**src/rtl/addsub_pkg.sv**
```systemverilog
// Shared encodings for the digit-serial add/subtract unit: op codes, FSM states
// and the digit-count helper.
package addsub_pkg;

    localparam logic ADDSUB_ADD = 1'b0;
    localparam logic ADDSUB_SUB = 1'b1;

    typedef enum logic [1:0] {
        IDLE = 2'd0,
        RUN  = 2'd1,
        DONE = 2'd2
    } state_e;

    // Returns 0 when DIGIT does not divide WIDTH so the top can refuse to elaborate.
    function automatic int calc_ndig(input int width, input int digit);
        if (digit <= 0 || width <= 0 || (width % digit) != 0) begin
            return 0;
        end
        return width / digit;
    endfunction

endpackage

```
**src/rtl/digit_addsub.sv**
```systemverilog
// Combinational DIGIT-bit add/subtract slice. In subtract mode ci/co are a
// borrow-in/borrow-out chain rather than an inverted carry.
module digit_addsub
    import addsub_pkg::*;
#(
    parameter int DIGIT = 8
) (
    input  logic             op,
    input  logic             ci,
    input  logic [DIGIT-1:0] da,
    input  logic [DIGIT-1:0] db,
    output logic [DIGIT-1:0] dx,
    output logic             co
);

    logic c;

    always_comb begin
        c  = ci;
        dx = '0;
        for (int i = 0; i < DIGIT; i++) begin
            dx[i] = da[i] ^ db[i] ^ c;
            if (op == ADDSUB_ADD) begin
                c = (da[i] & db[i]) | (c & (da[i] ^ db[i]));
            end else begin
                c = (~da[i] & db[i]) | (c & ~(da[i] ^ db[i]));
            end
        end
        co = c;
    end

endmodule

```
**src/rtl/nbit_serial_addsub.sv**
```systemverilog
// Digit-serial add/subtract, LSB digit first, with valid/ready on both sides.
// Define NBIT_ADDSUB_SAT_EN to saturate x on signed overflow.
//
// state | meaning
// IDLE  | in_ready=1, waiting for operands
// RUN   | one digit per cycle through the slice, carry held in carry_q
// DONE  | out_valid=1, result held until out_ready
module nbit_serial_addsub
    import addsub_pkg::*;
#(
    parameter int WIDTH = 32,
    parameter int DIGIT = 8
) (
    input  logic             clk,
    input  logic             rst,
    input  logic             in_valid,
    output logic             in_ready,
    input  logic             op,
    input  logic             cin,
    input  logic [WIDTH-1:0] a,
    input  logic [WIDTH-1:0] b,
    output logic             out_valid,
    input  logic             out_ready,
    output logic [WIDTH-1:0] x,
    output logic             cout,
    output logic             ovf,
    output logic             busy
);

    localparam int NDIG  = calc_ndig(WIDTH, DIGIT);
    localparam int CNT_W = (NDIG > 1) ? $clog2(NDIG) : 1;
    localparam logic [CNT_W-1:0] LAST = CNT_W'(NDIG - 1);
    localparam int M = DIGIT - 1;

    generate
        if (NDIG == 0) begin : g_bad_cfg
            $error("DIGIT must divide WIDTH");
        end
    endgenerate

    state_e             state_q;
    logic [WIDTH-1:0]   a_q, b_q, x_q;
    logic               op_q, carry_q, cout_q, ovf_q;
    logic [CNT_W-1:0]   cnt_q;
    logic               in_ready_q, out_valid_q;

    logic [DIGIT-1:0]   dx;
    logic               co;
    logic [WIDTH-1:0]   x_d, x_fin_d;
    logic               ovf_d;

    digit_addsub #(.DIGIT(DIGIT)) u_slice (
        .op (op_q),
        .ci (carry_q),
        .da (a_q[DIGIT-1:0]),
        .db (b_q[DIGIT-1:0]),
        .dx (dx),
        .co (co)
    );

    // On the last digit the slice sees the operand MSBs, so overflow is judged there.
    always_comb begin
        x_d = x_q;
        x_d[int'(cnt_q) * DIGIT +: DIGIT] = dx;
        if (op_q == ADDSUB_ADD) begin
            ovf_d = (a_q[M] == b_q[M]) && (dx[M] != a_q[M]);
        end else begin
            ovf_d = (a_q[M] != b_q[M]) && (dx[M] != a_q[M]);
        end
`ifdef NBIT_ADDSUB_SAT_EN
        x_fin_d = ovf_d ? {a_q[M], {(WIDTH-1){~a_q[M]}}} : x_d;
`else
        x_fin_d = x_d;
`endif
    end

    always_ff @(posedge clk or posedge rst) begin
        if (rst) begin
            state_q     <= IDLE;
            a_q         <= '0;
            b_q         <= '0;
            x_q         <= '0;
            op_q        <= 1'b0;
            carry_q     <= 1'b0;
            cout_q      <= 1'b0;
            ovf_q       <= 1'b0;
            cnt_q       <= '0;
            in_ready_q  <= 1'b1;
            out_valid_q <= 1'b0;
        end else begin
            case (state_q)
                IDLE: begin
                    if (in_valid) begin
                        a_q        <= a;
                        b_q        <= b;
                        op_q       <= op;
                        carry_q    <= cin;
                        cnt_q      <= '0;
                        in_ready_q <= 1'b0;
                        state_q    <= RUN;
                    end
                end
                RUN: begin
                    a_q     <= a_q >> DIGIT;
                    b_q     <= b_q >> DIGIT;
                    carry_q <= co;
                    if (cnt_q == LAST) begin
                        x_q         <= x_fin_d;
                        cout_q      <= co;
                        ovf_q       <= ovf_d;
                        cnt_q       <= '0;
                        out_valid_q <= 1'b1;
                        state_q     <= DONE;
                    end else begin
                        x_q   <= x_d;
                        cnt_q <= cnt_q + CNT_W'(1);
                    end
                end
                DONE: begin
                    if (out_ready) begin
                        out_valid_q <= 1'b0;
                        in_ready_q  <= 1'b1;
                        state_q     <= IDLE;
                    end
                end
                default: begin
                    out_valid_q <= 1'b0;
                    in_ready_q  <= 1'b1;
                    state_q     <= IDLE;
                end
            endcase
        end
    end

    assign in_ready  = in_ready_q;
    assign out_valid = out_valid_q;
    assign x         = x_q;
    assign cout      = cout_q;
    assign ovf       = ovf_q;
    assign busy      = (state_q != IDLE);

endmodule

```
**config.mk**
```make
export PLATFORM = asap7
export DESIGN_NAME = nbit_serial_addsub
export DESIGN_NICKNAME = d
export VERILOG_FILES = /design/src/rtl/addsub_pkg.sv /design/src/rtl/digit_addsub.sv /design/src/rtl/nbit_serial_addsub.sv
export SDC_FILE = /design/constraint.sdc
export NUM_CORES = 1
export LEC_CHECK = 0
export ABC_AREA = 1
export BUFFER_PORTS_ARGS = -buffer_cell BUFx2_ASAP7_75t_R
export CAP_MARGIN = 15
export CORE_UTILIZATION = 40
export CORNER = TC
export DETAILED_ROUTE_END_ITERATION = 12
export HOLD_SLACK_MARGIN = 12.0
export PLACE_DENSITY = 0.63
export SLEW_MARGIN = 5
export SYNTH_ARGS = -nofsm -noshare
export SYNTH_HDL_FRONTEND = slang
export SYNTH_HIERARCHICAL = 1
export SYNTH_MINIMUM_KEEP_SIZE = 0
export SYNTH_SLANG_ARGS = --single-unit
```
**constraint.sdc**
```tcl
# times in ps, capacitances in fF
create_clock -name clk -period 615 [get_ports clk]
set_input_delay 123 -clock clk [delete_from_list [all_inputs] [get_ports clk]]
set_output_delay 123 -clock clk [all_outputs]
set_load 1 [all_outputs]
```
**asap7_excerpts/config.mk**
```make
# Some lines of asap7/config.mk
# A value set with ?= is a default, which the design's own settings replace.
export DONT_USE_CELLS          = *x1p*_ASAP7* *xp*_ASAP7*
export DONT_USE_CELLS          += SDF* ICG*
export IO_PLACER_H             ?= M4
export IO_PLACER_V             ?= M5
export PLACE_DENSITY ?= 0.60
export MIN_ROUTING_LAYER       ?= M2
export MIN_CLK_ROUTING_LAYER   ?= M4
export MAX_ROUTING_LAYER       ?= M7
```
**asap7_excerpts/tech.lef**
```lef
# Some lines of asap7/lef/asap7_tech_1x_201209.lef
LAYER M2
  TYPE ROUTING ;
  DIRECTION HORIZONTAL ;
  WIDTH 0.018 ;
  PITCH 0.045 0.036 ;
END M2
LAYER M3
  TYPE ROUTING ;
  DIRECTION VERTICAL ;
  PITCH 0.036 ;
  WIDTH 0.018 ;
END M3
LAYER M4
  TYPE ROUTING ;
  DIRECTION HORIZONTAL ;
  PITCH 0.048 ;
  WIDTH 0.024 ;
END M4
LAYER M5
  TYPE ROUTING ;
  DIRECTION VERTICAL ;
  PITCH 0.048 ;
  WIDTH 0.024 ;
END M5
LAYER M6
  TYPE ROUTING ;
  DIRECTION HORIZONTAL ;
  PITCH 0.064 ;
  WIDTH 0.032 ;
END M6
LAYER M7
  TYPE ROUTING ;
  DIRECTION VERTICAL ;
  PITCH 0.064 ;
  WIDTH 0.032 ;
  TYPE ROUTING ;
  DIRECTION VERTICAL ;
END M7
# Some lines of asap7/lef/asap7sc7p5t_28_R_1x_220121a.lef
SITE asap7sc7p5t
  CLASS CORE ;
  SIZE 0.054 BY 0.270 ;
END asap7sc7p5t
```
**asap7_excerpts/setRC.tcl**
```tcl
# Some lines of asap7/setRC.tcl
# kohm/um and fF/um, for estimates until the routed wires are extracted.
set_layer_rc -layer M2 -resistance 4.62311E-02 -capacitance 1.84542E-01
set_layer_rc -layer M3 -resistance 3.63251E-02 -capacitance 1.53955E-01
set_layer_rc -layer M4 -resistance 2.03083E-02 -capacitance 1.89434E-01
set_layer_rc -layer M5 -resistance 1.93005E-02 -capacitance 1.71593E-01
set_layer_rc -layer M6 -resistance 1.18619E-02 -capacitance 1.76146E-01
set_layer_rc -layer M7 -resistance 1.25311E-02 -capacitance 1.47030E-01
set_wire_rc -signal -resistance 3.23151E-02 -capacitance 1.73323E-01
set_wire_rc -clock -resistance 5.13971E-02 -capacitance 1.44549E-01
```
**asap7_excerpts/cells.lib**
```liberty
/* Excerpt of the cell library that the flow read, with its values unchanged. Cells: for some kinds
   of gate, the type with the most total area after synthesis (run 1). Some cells of the worst setup
   path after synthesis (run 1) are included. Delay tables are given for some arcs of that path.
   Where several tables fit an arc's edges, the slowest sets its delay; tables that set no delay on
   this path are left out. Units and nominal conditions, the same in each file, are given once.
   Everything else is left out. */
/* asap7/lib/NLDM/asap7sc7p5t_INVBUF_RVT_TT_nldm_220122.lib.gz */
library (asap7sc7p5t_INVBUF_RVT_TT_nldm_211120) {
  delay_model : table_lookup;
  capacitive_load_unit (1,ff);
  leakage_power_unit : "1pW";
  time_unit : "1ps";
  voltage_unit : "1V";
  nom_temperature : 25;
  nom_voltage : 0.7;
  operating_conditions (PVT_0P7V_25C) {
    process : 1;
    temperature : 25;
    voltage : 0.7;
  }
  lu_table_template (delay_template_7x7_x1) {
    variable_1 : input_net_transition;
    variable_2 : total_output_net_capacitance;
  }
  cell (BUFx6f_ASAP7_75t_R) {
    area : 0.1458;
    pin (Y) {
      direction : output;
      function : "A";
      timing () {
        related_pin : "A";
        timing_sense : positive_unate;
        timing_type : combinational;
        cell_rise (delay_template_7x7_x1) {
          index_1 ("5, 10, 20, 40, 80, 160, 320");
          index_2 ("2.88, 5.76, 11.52, 23.04, 46.08, 92.16, 184.32");
          values ( \
            "14.6889, 17.1104, 21.3629, 29.3102, 44.8283, 75.684, 137.297", \
            "16.4199, 18.8364, 23.095, 31.0416, 46.5694, 77.4367, 139.047", \
            "19.7255, 22.1322, 26.3731, 34.3126, 49.7557, 80.5637, 142.182", \
            "24.7103, 27.1907, 31.4782, 39.4574, 54.9336, 85.8037, 147.427", \
            "31.5073, 34.1041, 38.4662, 46.4557, 61.9693, 92.7839, 154.335", \
            "40.4254, 43.3018, 47.886, 55.9021, 71.342, 102.21, 164.215", \
            "51.7087, 55.0676, 60.1395, 68.4044, 83.7605, 114.497, 176.085" \
          );
        }
      }
    }
    pin (A) {
      direction : input;
      capacitance : 1.20287;
    }
  }
  cell (INVx1_ASAP7_75t_R) {
    area : 0.04374;
    pin (Y) {
      direction : output;
      function : "!A";
      timing () {
        related_pin : "A";
        timing_sense : negative_unate;
        timing_type : combinational;
        cell_rise (delay_template_7x7_x1) {
          index_1 ("5, 10, 20, 40, 80, 160, 320");
          index_2 ("0.72, 1.44, 2.88, 5.76, 11.52, 23.04, 46.08");
          values ( \
            "6.90715, 9.84125, 15.5755, 26.9756, 49.6911, 95.0852, 185.841", \
            "8.69936, 11.6159, 17.3129, 28.738, 51.4415, 96.774, 187.526", \
            "11.5932, 15.2686, 21.1646, 32.4575, 55.0418, 100.506, 191.151", \
            "15.6899, 20.6986, 28.2361, 39.9619, 62.513, 107.798, 198.791", \
            "21.0838, 28.1233, 38.7407, 54.3196, 77.9532, 123.03, 213.516", \
            "28.5652, 38.3047, 53.061, 74.7708, 106.1, 154.007, 243.749", \
            "38.8422, 52.0426, 72.259, 102.852, 146.785, 210.057, 305.864" \
          );
        }
      }
    }
    pin (A) {
      direction : input;
      capacitance : 0.619928;
    }
  }
}
/* asap7/lib/NLDM/asap7sc7p5t_OA_RVT_TT_nldm_211120.lib.gz */
library (asap7sc7p5t_OA_RVT_TT_nldm_211120) {
  cell (OAI21x1_ASAP7_75t_R) {
    area : 0.11664;
    leakage_power () {
      value : 140.085;
    }
    pin (Y) {
      direction : output;
      function : "(!A1 * !A2) + (!B)";
    }
    pin (A1) {
      direction : input;
      capacitance : 1.1124;
    }
    pin (A2) {
      direction : input;
      capacitance : 0.952497;
    }
    pin (B) {
      direction : input;
      capacitance : 1.25069;
    }
  }
}
/* asap7/lib/NLDM/asap7sc7p5t_SEQ_RVT_TT_nldm_220123.lib */
library (asap7sc7p5t_SEQ_RVT_TT_nldm_220123) {
  cell (DFFASRHQNx1_ASAP7_75t_R) {
    area : 0.37908;
    leakage_power () {
      value : 288.555;
    }
    pin (QN) {
      direction : output;
      function : "IQN";
    }
    pin (CLK) {
      direction : input;
      capacitance : 0.462899;
    }
    pin (D) {
      direction : input;
      capacitance : 0.561679;
    }
    pin (RESETN) {
      direction : input;
      capacitance : 0.73979;
    }
    pin (SETN) {
      direction : input;
      capacitance : 1.07945;
    }
    ff (IQN,IQNN) {
      clear : "!SETN";
      clocked_on : "CLK";
      next_state : "!D";
      preset : "!RESETN";
    }
  }
}
/* asap7/lib/NLDM/asap7sc7p5t_SIMPLE_RVT_TT_nldm_211120.lib.gz */
library (asap7sc7p5t_SIMPLE_RVT_TT_nldm_211120) {
  lu_table_template (delay_template_7x7_x1) {
    variable_1 : input_net_transition;
    variable_2 : total_output_net_capacitance;
  }
  cell (NOR2x1_ASAP7_75t_R) {
    area : 0.08748;
    leakage_power () {
      value : 82.0628;
    }
    pin (Y) {
      direction : output;
      function : "(!A * !B)";
    }
    pin (A) {
      direction : input;
      capacitance : 1.00136;
    }
    pin (B) {
      direction : input;
      capacitance : 1.01718;
    }
  }
  cell (XOR2x1_ASAP7_75t_R) {
    area : 0.17496;
    pin (Y) {
      direction : output;
      function : "(A * !B) + (!A * B)";
      timing () {
        related_pin : "A";
        timing_sense : positive_unate;
        timing_type : combinational;
        when : "!B";
        cell_rise (delay_template_7x7_x1) {
          index_1 ("5, 10, 20, 40, 80, 160, 320");
          index_2 ("0.72, 1.44, 2.88, 5.76, 11.52, 23.04, 46.08");
          values ( \
            "17.1895, 20.3423, 26.214, 37.6101, 60.0276, 104.582, 193.572", \
            "18.8994, 21.9904, 27.8812, 39.2793, 61.7179, 106.311, 195.277", \
            "22.1141, 25.1742, 31.0449, 42.4606, 64.9343, 109.55, 198.549", \
            "26.7859, 29.843, 35.7041, 47.1209, 69.6035, 114.253, 203.295", \
            "33.1497, 36.1852, 41.969, 53.3434, 75.8382, 120.548, 209.591", \
            "41.6368, 44.7842, 50.5575, 61.7864, 84.2202, 128.886, 218.006", \
            "52.1704, 55.5787, 61.457, 72.5935, 94.7628, 139.391, 228.5" \
          );
        }
      }
    }
    pin (A) {
      direction : input;
      capacitance : 1.519;
    }
    pin (B) {
      direction : input;
      capacitance : 1.52258;
    }
  }
}
```
Yosys cells after proc, flatten, opt, wreduce, memory -nomap -nowiden
Cells that the tools add are included.

cells by class
  add/sub/neg operators = 2
  eq/ne operators = 9
  shift operators = 2
  muxes and demuxes = 29
  bitwise gates (word level) = 82
  reduce and logical (&&, ||, !) cells = 11

operators by type and width
  operator                                               count
  one-hot mux 32 bit (2 select lines)                    2
  two-way mux 32 bit                                     2
  negator 5 -> 33 bit                                    1
  variable shift 8 x 33 -> 32 bit, first input constant  1
  variable part select 8 x 33 -> 32 bit                  1
  bitwise AND 1 bit                                      32
  bitwise mux 32 bit                                     1
  inverter 1 bit                                         18
  bitwise OR 1 bit                                       16
  XOR 1 bit                                              16
  two-way mux 1 bit                                      14
  two-way mux 2 bit                                      5
  AND reduction 3 bit                                    3
  inequality test 2 bit, second input constant           3
  one-hot mux 1 bit (3 select lines)                     2
  one-hot mux 2 bit (3 select lines)                     1
  AND reduction 2 bit                                    3
  == test 2 bit, second input constant                   2
  one-hot mux 2 bit (2 select lines)                     1
  nonzero test 2 bit                                     2
  adder 2 x 1 -> 2 bit, second input constant            1
  == test 2 x 1 -> 1 bit, second input constant          1
  logical AND 1 bit                                      2
  zero test 2 bit                                        1
  other kinds (3)                                        4

word-level totals
  bits in registers = 106
  output and inout bits = 37

Depth between registers and ports, before layout
Gate-level depths: netlist (run 1).

  word-level depth = 27
  mapped depth = 15
  mapped depth without buffers = 14

Cells and area by module
The synthesis (run 1) kept the hierarchy.

modules (own cells, without submodules)
  module              instances  cells an instance  area an instance (um^2)  seq. area each (um^2)
  nbit_serial_addsub  1          579                83.543                   40.182
  digit_addsub        1          52                 6.488                    0.000

Worst setup path after synthesis (run 1)
OpenSTA, ideal clock, no wires.

  path type = reg2reg
  start = register op_q
  end = register ovf_q (netlist: ovf)
  data arrival time = 351.4 ps
  data required time = 588.3 ps
  path slack = 236.9 ps
  stages on the path, launching flop included = 15
  buffers on the path = 1
  period minus slack after synthesis = 378.1 ps
  cell sequence = DFFASRHQNx1 INVx1 BUFx6f XOR2x1 NOR2x1 AOI21x1 AOI21x1 OAI21x1 AOI21x1 OAI21x1 AOI21x1 XOR2x1 INVx1 AOI211x1 OAI21x1

on the way
  cells in the longest elaborated chain, start to end = 23
  elaborated cells between the ends (all ways) = 36

RTL lines
  what                                  line                                                RTL
  start: declaration                    nbit_serial_addsub.sv:43                            logic op_q, carry_q, cout_q, ovf_q;
  start signal: assignment              nbit_serial_addsub.sv:96                            op_q <= op;
  two-way mux 1 bit                     digit_addsub.sv:23                                  if (op == ADDSUB_ADD) begin
  bitwise AND 1 bit (on tied branches)  digit_addsub.sv:24, digit_addsub.sv:26
  bitwise OR 1 bit (on tied branches)   digit_addsub.sv:24, digit_addsub.sv:26
  two-way mux 1 bit                     digit_addsub.sv:23
  bitwise AND 1 bit (on tied branches)  digit_addsub.sv:24, digit_addsub.sv:26
  bitwise OR 1 bit (on tied branches)   digit_addsub.sv:24, digit_addsub.sv:26
  two-way mux 1 bit                     digit_addsub.sv:23
  bitwise AND 1 bit (on tied branches)  digit_addsub.sv:24, digit_addsub.sv:26
  [8 not listed]                        -
  bitwise AND 1 bit (on tied branches)  digit_addsub.sv:24, digit_addsub.sv:26
  bitwise OR 1 bit (on tied branches)   digit_addsub.sv:24, digit_addsub.sv:26
  two-way mux 1 bit *                   digit_addsub.sv:23
  XOR 1 bit *                           digit_addsub.sv:22                                  dx[i] = da[i] ^ db[i] ^ c;
  net dx[7]                             nbit_serial_addsub.sv:47                            logic [DIGIT-1:0] dx;
  inequality test 1 bit *               nbit_serial_addsub.sv:66, nbit_serial_addsub.sv:68
  logical AND 1 bit (on tied branches)  nbit_serial_addsub.sv:66, nbit_serial_addsub.sv:68
  two-way mux 1 bit *                   nbit_serial_addsub.sv:65                            if (op_q == ADDSUB_ADD) begin
  end signal: assignment                nbit_serial_addsub.sv:110                           ovf_q <= ovf_d;
  end: declaration                      nbit_serial_addsub.sv:43

Mark *: on every way through the listed nets, which the timed path passes. The rest lies on a longest branch.
A chain may end at the register's enable or synchronous reset.

Worst setup path in the final report (run 1)
  start = register op_q
  end = register x_q[7] (netlist: x[7])

on the way
  cells in the longest elaborated chain, start to end = 22
  elaborated cells between the ends (all ways) = 40

RTL lines
  what                                     line                                    RTL
  two-way mux 1 bit                        digit_addsub.sv:23
  bitwise AND 1 bit (on tied branches)     digit_addsub.sv:24, digit_addsub.sv:26
  bitwise OR 1 bit (on tied branches)      digit_addsub.sv:24, digit_addsub.sv:26
  two-way mux 1 bit                        digit_addsub.sv:23
  bitwise AND 1 bit (on tied branches)     digit_addsub.sv:24, digit_addsub.sv:26
  bitwise OR 1 bit (on tied branches)      digit_addsub.sv:24, digit_addsub.sv:26
  two-way mux 1 bit                        digit_addsub.sv:23
  bitwise AND 1 bit (on tied branches)     digit_addsub.sv:24, digit_addsub.sv:26
  [7 not listed]                           -
  two-way mux 1 bit                        digit_addsub.sv:23
  bitwise AND 1 bit (on tied branches)     digit_addsub.sv:24, digit_addsub.sv:26
  bitwise OR 1 bit (on tied branches)      digit_addsub.sv:24, digit_addsub.sv:26
  two-way mux 1 bit *                      digit_addsub.sv:23
  XOR 1 bit *                              digit_addsub.sv:22
  net dx[7]                                nbit_serial_addsub.sv:47
  variable part select 8 x 33 -> 32 bit *  nbit_serial_addsub.sv:64                x_d[int'(cnt_q) * DIGIT +: DIGIT] = dx;
  bitwise mux 32 bit *                     nbit_serial_addsub.sv:64
  end signal: assignment                   nbit_serial_addsub.sv:108               x_q <= x_fin_d;
  end: declaration                         nbit_serial_addsub.sv:42                logic [WIDTH-1:0] a_q, b_q, x_q;

Marked as above.

Use of the excerpt's cells after synthesis (run 1)
instances and area
  library cell                   count  total area (um^2)
  DFFASRHQNx1                    106    40.182
  NOR2x1                         99     8.661
  OAI21x1                        71     8.281
  INVx1                          81     3.543
  BUFx6f                         10     1.458
  XOR2x1                         2      0.350
  types not in the excerpt (21)  262    27.556
  total                          631    90.032

Cell delays on the worst setup path before layout (run 1)
OpenSTA, ideal clock, no wires.

start of the path
  path type = reg2reg
  clock arrival at the launching flip-flop = 0.0 ps

arcs
  library cell  pins       transitions   input transition (ps)  fanout  output load (fF)  arc delay (ps)
  DFFASRHQNx1   CLK to QN  rise to fall  0.0                    4       3.09              66.5
  INVx1         A to Y     fall to rise  39.5                   1       1.20              18.9
  BUFx6f        A to Y     rise to rise  21.4                   8       7.75              23.9
  XOR2x1        A to Y     rise to rise  15.8                   2       2.01              26.2
  NOR2x1        B to Y     rise to fall  25.9                   1       1.13              14.7
  AOI21x1       B to Y     fall to rise  19.7                   2       1.80              19.2
  AOI21x1       A2 to Y    rise to fall  24.5                   2       1.87              15.5
  OAI21x1       A2 to Y    fall to rise  19.2                   2       1.80              18.4
  AOI21x1       A2 to Y    rise to fall  25.0                   2       1.87              15.6
  OAI21x1       A2 to Y    fall to rise  19.3                   2       1.80              18.4
  AOI21x1       A2 to Y    rise to fall  25.0                   2       2.46              17.4
  XOR2x1        A to Y     fall to fall  22.5                   5       4.47              35.7
  INVx1         A to Y     fall to rise  34.7                   2       1.88              21.4
  AOI211x1      A2 to Y    rise to fall  25.2                   1       1.10              23.3
  OAI21x1       A1 to Y    fall to rise  28.9                   1       0.56              16.2

at the end point
  data arrival time = 351.4 ps
  data required time = 588.3 ps
  path slack = 236.9 ps

==> impl_metrics.tcl, run 1 <==
set metrics [dict create \
    fin_setup_tns_ps 0 \
    min-delay-start "x[2]" \
    hold_violations 0 \
    grt_pass1_wl_um 2440 \
    floorplan.initialDensity 0.405 \
    holdPathEnd "x[2]" \
    grt_pass1_vias 5028 \
    die_y_um 17.0 \
    grt-ovfl-total 0 \
    p_leak_uw 0.0648 \
    dieWidth_um 17.0 \
    synth_top_area_frac 0.446 \
    r2r-end "x[7]" \
    final-setup-viol-count 0 \
    final_cell_mix "DFFASRHQNx1, TIEHIx1, BUFx2" \
    ctsHoldBuffers 0 \
    drt_iter0_drc 91 \
    r2r_start "op_q" \
    routabilityCongestion 0.532 \
    cts_resized 0 \
    cp.required_ps 668 \
    root_buffer "BUFx4" \
    seq_area_frac_synth 0.446 \
    core_area_um2 222 \
    final_max_slew_viol_count 0 \
    hpwl_um 1110 \
    drtPass1Iterations 4 \
    drive_gt1_frac 0.304 \
    crit_type "flip-flop to flip-flop" \
    end_kind "flip-flop" \
    insertion_delay_ps 70 \
    ys_warn_count 33 \
    relSlewSlack 0.310 \
    clock_path_buffers 2 \
    final.min_clock_period_ps 421 \
    ant_nets 0 \
    crit_path_start_kind "flip-flop" \
    finalClockSkew_ps 6.30 \
    port_buffers 106 \
    reg2reg_depth 13 \
    grt_usage 0.0662 \
    cts_buffers 9 \
    post_dp_cell_area_um2 102 \
    vias_per_cell 5.61 \
    n_antenna_cell 0 \
    core.rowCount 55 \
    routedWlPerCell_um 1.59 \
    synthTopCellsByArea "DFFASRHQNx1, NOR2x1, OAI21x1, NAND2x1, INVx1" \
    syn_inst 631 \
    nets 895 \
    ys_seq_elements 106 \
    num_vias 5270 \
    max-vdd-ir-drop_uv 3630 \
    grt_max_degree 68 \
    hp-class "flip-flop to flip-flop" \
    die-area_um2 289 \
    period_share 0.685 \
    cts_max_level 3 \
    tightest_slew_ps 221 \
    critPathArrivalTime_ps 474 \
    power.density_nw_per_um2 12600 \
    drc_errors 0 \
    syn-cell-area_um2 90.0 \
    rsz0062_at_grt "no" \
    max_freq_mhz 2380 \
    design_area_um2 105 \
    maxCapViolCount 0 \
    post-synth-top-area-cell "DFFASRHQNx1" \
    min_path_cells 1 \
    ios 107 \
    worst-r2r-setup-slack_ps 194 \
    totalWireLength_um 1500 \
    avgSynthCellArea_um2 0.143 \
    cts_setup_buffers 0 \
    area_delta_synth_final_pct 16.1 \
    cts_tree "built" \
    fillers 1201 \
    status "completed" \
    yosys.cell_types.count 27 \
    cp_max_fo 8 \
    clkTransAtPathRegs_ps 33 \
    clock-sinks 106 \
]
## per-stage QoR
| stage | setup slack (ps) | std cells | hold slack (ps) | utilization | power, µW |
|---|---|---|---|---|---|
| final | 194 | 940 | 54.5 | 0.471 | 1320 |
| after global routing | 175 | 940 | 56.4 | 0.471 | 1390 |
| after CTS | 192 | 940 | 55.4 | 0.471 | 1340 |
| after detailed placement | 195 | 924 | 56.9 | 0.461 | 1230 |
| after global placement | 199 | 924 | 56.9 | 0.461 | 1220 |
| after floorplan | 88.0 | 736 | 54.1 | - | 1150 |
## worst max-delay path by stage
stage	startpoint	endpoint	slack [ps]	cells past startpoint
final	op_q	x[7]	194	13
after floorplan	rst	in_ready	88	1
after CTS	op_q	x[7]	192	13
after detailed placement	op_q	ovf	195	13
after global routing	op_q	x[7]	175	13
after global placement	op_q	x[7]	199	13
## Yosys cell counts, drive strengths merged
master     number
AND2           34
AND3            1
AO21            6
AO22           16
AOI21          21
AOI211          1
BUF            32
DFFASRHQN     106
INV            82
NAND2          99
NOR2          100
OA21            2
OAI21          71
OAI22           1
OR2            34
TIEHI           1
XNOR2           7
XOR2           17
## cell type report
| cell class | count | area, µm² | share of cell area |
|---|---|---|---|
| tie cells | 106 | 4.64 | 0.0444 |
| flip-flops and latches | 106 | 40.2 | 0.384 |
| inverters | 82 | 3.65 | 0.0349 |
| clock buffers | 9 | 0.919 | 0.00879 |
| repair buffers | 110 | 8.19 | 0.0784 |
| well taps | 110 | 3.21 | 0.0307 |
| clock inverters | 7 | 1.11 | 0.0106 |
| multi-input cells | 410 | 42.6 | 0.408 |
## power breakdown
group / total [µW] / leakage, µW / internal, µW / switching [µW]
combinational: 822 / 0.0452 / 329 / 494
sequential: 388 / 0.0176 / 327 / 61.5
clock: 111 / 0.00199 / 34.1 / 76.7
## metal layers
| metal | vias up | track usage | routed length, µm |
|---|---|---|---|
| M1 | 2197 | - | - |
| M5 | 0 | 0.0209 | 57 |
| M2 | 2828 | 0.153 | 607 |
| M6 | 0 | 0 | 0 |
| M4 | 51 | 0.0256 | 116 |
| M3 | 194 | 0.127 | 716 |
| M7 | - | 0 | 0 |
## cells by family after synthesis
group,count (synthesis),share of synthesized area
buffers and inverters,114,0.0797
AND/OR/NAND/NOR,268,0.275
XOR/XNOR,24,0.0431
flip-flops,106,0.446
other,1,0.000486
AO/OA/AOI/OAI,118,0.156
## state kept, by name, indices dropped and copies added, names as in the netlist
name       count
state_q        2
cnt_q          2
b_q           32
x             32
in_ready       1
op_q           1
carry_q        1
cout           1
ovf            1
a_q           32
out_valid      1
## worst max-delay path, stage by stage, from the launching register on
cell and delay (ps):
DFFASRHQNx1 78, INVx1 52, XOR2x2 39, AOI21x1 17
AOI21x1 16, AOI21x1 19, OAI21x1 16, AOI21x1 19
OAI21x1 16, AOI21x1 22, XOR2x1 42, INVx1 23
NAND2x1 17, OA21x2 26
(Power assumes the default switching activity.)
==> run 2, diff against run 1 <==
--- a/config.mk
+++ b/config.mk
@@ -12,7 +12,7 @@
 export CORNER = TC
 export DETAILED_ROUTE_END_ITERATION = 12
 export HOLD_SLACK_MARGIN = 12.0
-export PLACE_DENSITY = 0.63
+export PLACE_DENSITY = 0.65
 export SLEW_MARGIN = 5
 export SYNTH_ARGS = -nofsm -noshare
 export SYNTH_HDL_FRONTEND = slang
==> constraint.sdc (replaced) <==
# times in ps, capacitances in fF
create_clock -name clk -period 339 [get_ports clk]
set_input_delay 67.8 -clock clk [delete_from_list [all_inputs] [get_ports clk]]
set_output_delay 67.8 -clock clk [all_outputs]
set_load 1 [all_outputs]
==> run 2 against run 1 <==
Compared with the run above: die area unchanged; sequential power increased by 81%; the run now ends with setup timing unresolved; critical path type unchanged; combinational power increased by 98%; largest power group unchanged.
==> impl_metrics.tcl, run 2 (synthesis gave the netlist of run 1 again) <==
set metrics [dict create \
    crit_path_start_kind "flip-flop" \
    drtPass1Iterations 4 \
    dieWidth_um 17.0 \
    period_share 1.02 \
    area_delta_synth_final_pct 20.7 \
    path_cells "INVx2, XOR2x1, NOR2x1, AOI21x1, AOI21x1, OAI21x1, AOI21x1, OAI21x1, AOI21x1, BUFx3, OAI21x1, INVx1, NAND2x1, NAND2x1, OAI21x1" \
    clkTransAtPathRegs_ps 33 \
    grt_pass1_vias 5181 \
    maxCapViolCount 0 \
    p_switching_uw 1180 \
    cts_max_level 3 \
    min-delay-start "b[7]" \
    clock-sinks 106 \
    num_vias 5422 \
    final_common_cell "BUFx2" \
    p_int_uw 1360 \
    grt_usage 0.0677 \
    totalWireLength_um 1530 \
    tightest_slew_ps 136 \
    post-place-ws_ps -18.6 \
    floorplan.initialDensity 0.405 \
    drc_errors 0 \
    port_buffers 106 \
    final_cell_mix "BUFx2, DFFASRHQNx1, TIEHIx1" \
    cp.required_ps 390 \
    final-setup-viol-count 5 \
    worst-r2r-setup-slack_ps -6 \
    ios 107 \
    drt_iter0_drc 74 \
    r2r-end "carry_q" \
    hp-class "input port to flip-flop" \
    setup_ws_ps -6.04 \
    end_kind "flip-flop" \
    cp_max_fo 4 \
    n_antenna_cell 0 \
    crit_type "flip-flop to flip-flop" \
    critPathLaunch "op_q" \
    pwr-share-seq 0.277 \
    final.min_clock_period_ps 345 \
    rsz0062_at_grt "yes" \
    relSlewSlack 0.575 \
    root_buffer "BUFx4" \
    final_util 0.489 \
    cts_tree "built" \
    violations "setup timing" \
    nets 937 \
    insertion_delay_ps 68 \
    comb_power_share 0.643 \
    status "finished with violations" \
    clock_power_share 0.081 \
    critPathArrivalTime_ps 396 \
    power.density_nw_per_um2 23400 \
    routedWlPerCell_um 1.55 \
    core.rowCount 55 \
    crit_end "carry_q" \
    hpwl_um 1180 \
    max_freq_mhz 2900 \
    finalPower_uw 2540 \
    reg2reg_depth 15 \
    switching_share 0.464 \
    grt-ovfl-total 0 \
    slowest_stage "DFFASRHQNx1" \
    grt_pass1_wl_um 2520 \
    core_area_um2 222 \
    p_leak_uw 0.0698 \
    max-vdd-ir-drop_uv 6570 \
    grt_max_degree 51 \
    cts_buffers 9 \
    vias_per_cell 5.52 \
    drive_gt1_frac 0.344 \
    clock_path_buffers 2 \
    ant_nets 0 \
    routabilityCongestion 0.518 \
    r2r_start "op_q" \
    cp_slowest_stage_delay_ps 69 \
    final_max_slew_viol_count 0 \
    hold_violations 0 \
    die_y_um 17.0 \
    fillers 1184 \
    finalClockSkew_ps 5.22 \
    die-area_um2 289 \
]
## run 2: cell count changes in the layout (fill, tap and decap cells not counted), moves of 2 or more
cell and delta:
BUFx2 +18, INVx2 +2, BUFx3 +21, NAND2x1 -4, BUFx6f +2, NAND2x2 +4
INVx1 -2, BUFx10 +2
## run 2: worst max-delay path, delay by kind of cell (launching register included)
kind            cells  cell delay, ps
simple gates        3              42
flops               1              69
buf+inv             3              55
compound gates      8             131
xor+xnor            1              30
## run 2: area by class of cell
class	count	area, µm²	share of cell area
Tie cell	106	4.64	0.0427
Multi-Input combinational cell	410	42.9	0.394
Sequential cell	106	40.2	0.370
Clock buffer	11	1.17	0.0107
Timing Repair Buffer	152	12.0	0.110
Tap cell	110	3.21	0.0295
Clock inverter	5	0.977	0.00899
Inverter	82	3.67	0.0338
## run 2: worst min-delay path by stage
stage,endpoint,depth (start not counted),slack (ps)
after floorplan,out_valid,1,54
after global placement,x[0],1,57
after detailed placement,out_valid,1,57
after CTS,a_q[28],2,12
after global routing,b_q[7],3,12
final,b_q[7],3,18
## run 2: repair_timing
| action | 4_1_cts | 5_1_grt |
|---|---|---|
| endpoints found under the setup margin | 7 | 8 |
| pin swaps | 5 | 2 |
| hold endpoints to repair | 0 | 17 |
| setup buffers | 1 | 1 |
| resized for setup | 2 | 4 |
| hold buffers | 0 | 17 |
## run 2: through the flow
step	cells	hold WS, ps	setup TNS [ps]	area [µm²]
after global routing	982	12.4	-137	109
after CTS	964	12.1	-12.2	107
after detailed placement	947	56.8	-59.3	105
final	982	17.6	-21.4	109
after global placement	947	56.6	-36.3	105
after floorplan	736	54.1	-120	94.6
## run 2: per-layer routing
metal,global-route usage,routed length [µm]
M3,0.134,756
M6,0,0
M4,0.0264,122
M5,0.0187,49
M2,0.153,597
M7,0,0
## run 2: power groups by stage
stage | registers [µW] | clock network (µW) | logic [µW]
after floorplan | 706 | 0 | 1380
after global placement | 717 | 0 | 1610
after detailed placement | 719 | 0 | 1620
after CTS | 706 | 210 | 1630
after global routing | 716 | 221 | 1730
final | 704 | 205 | 1630
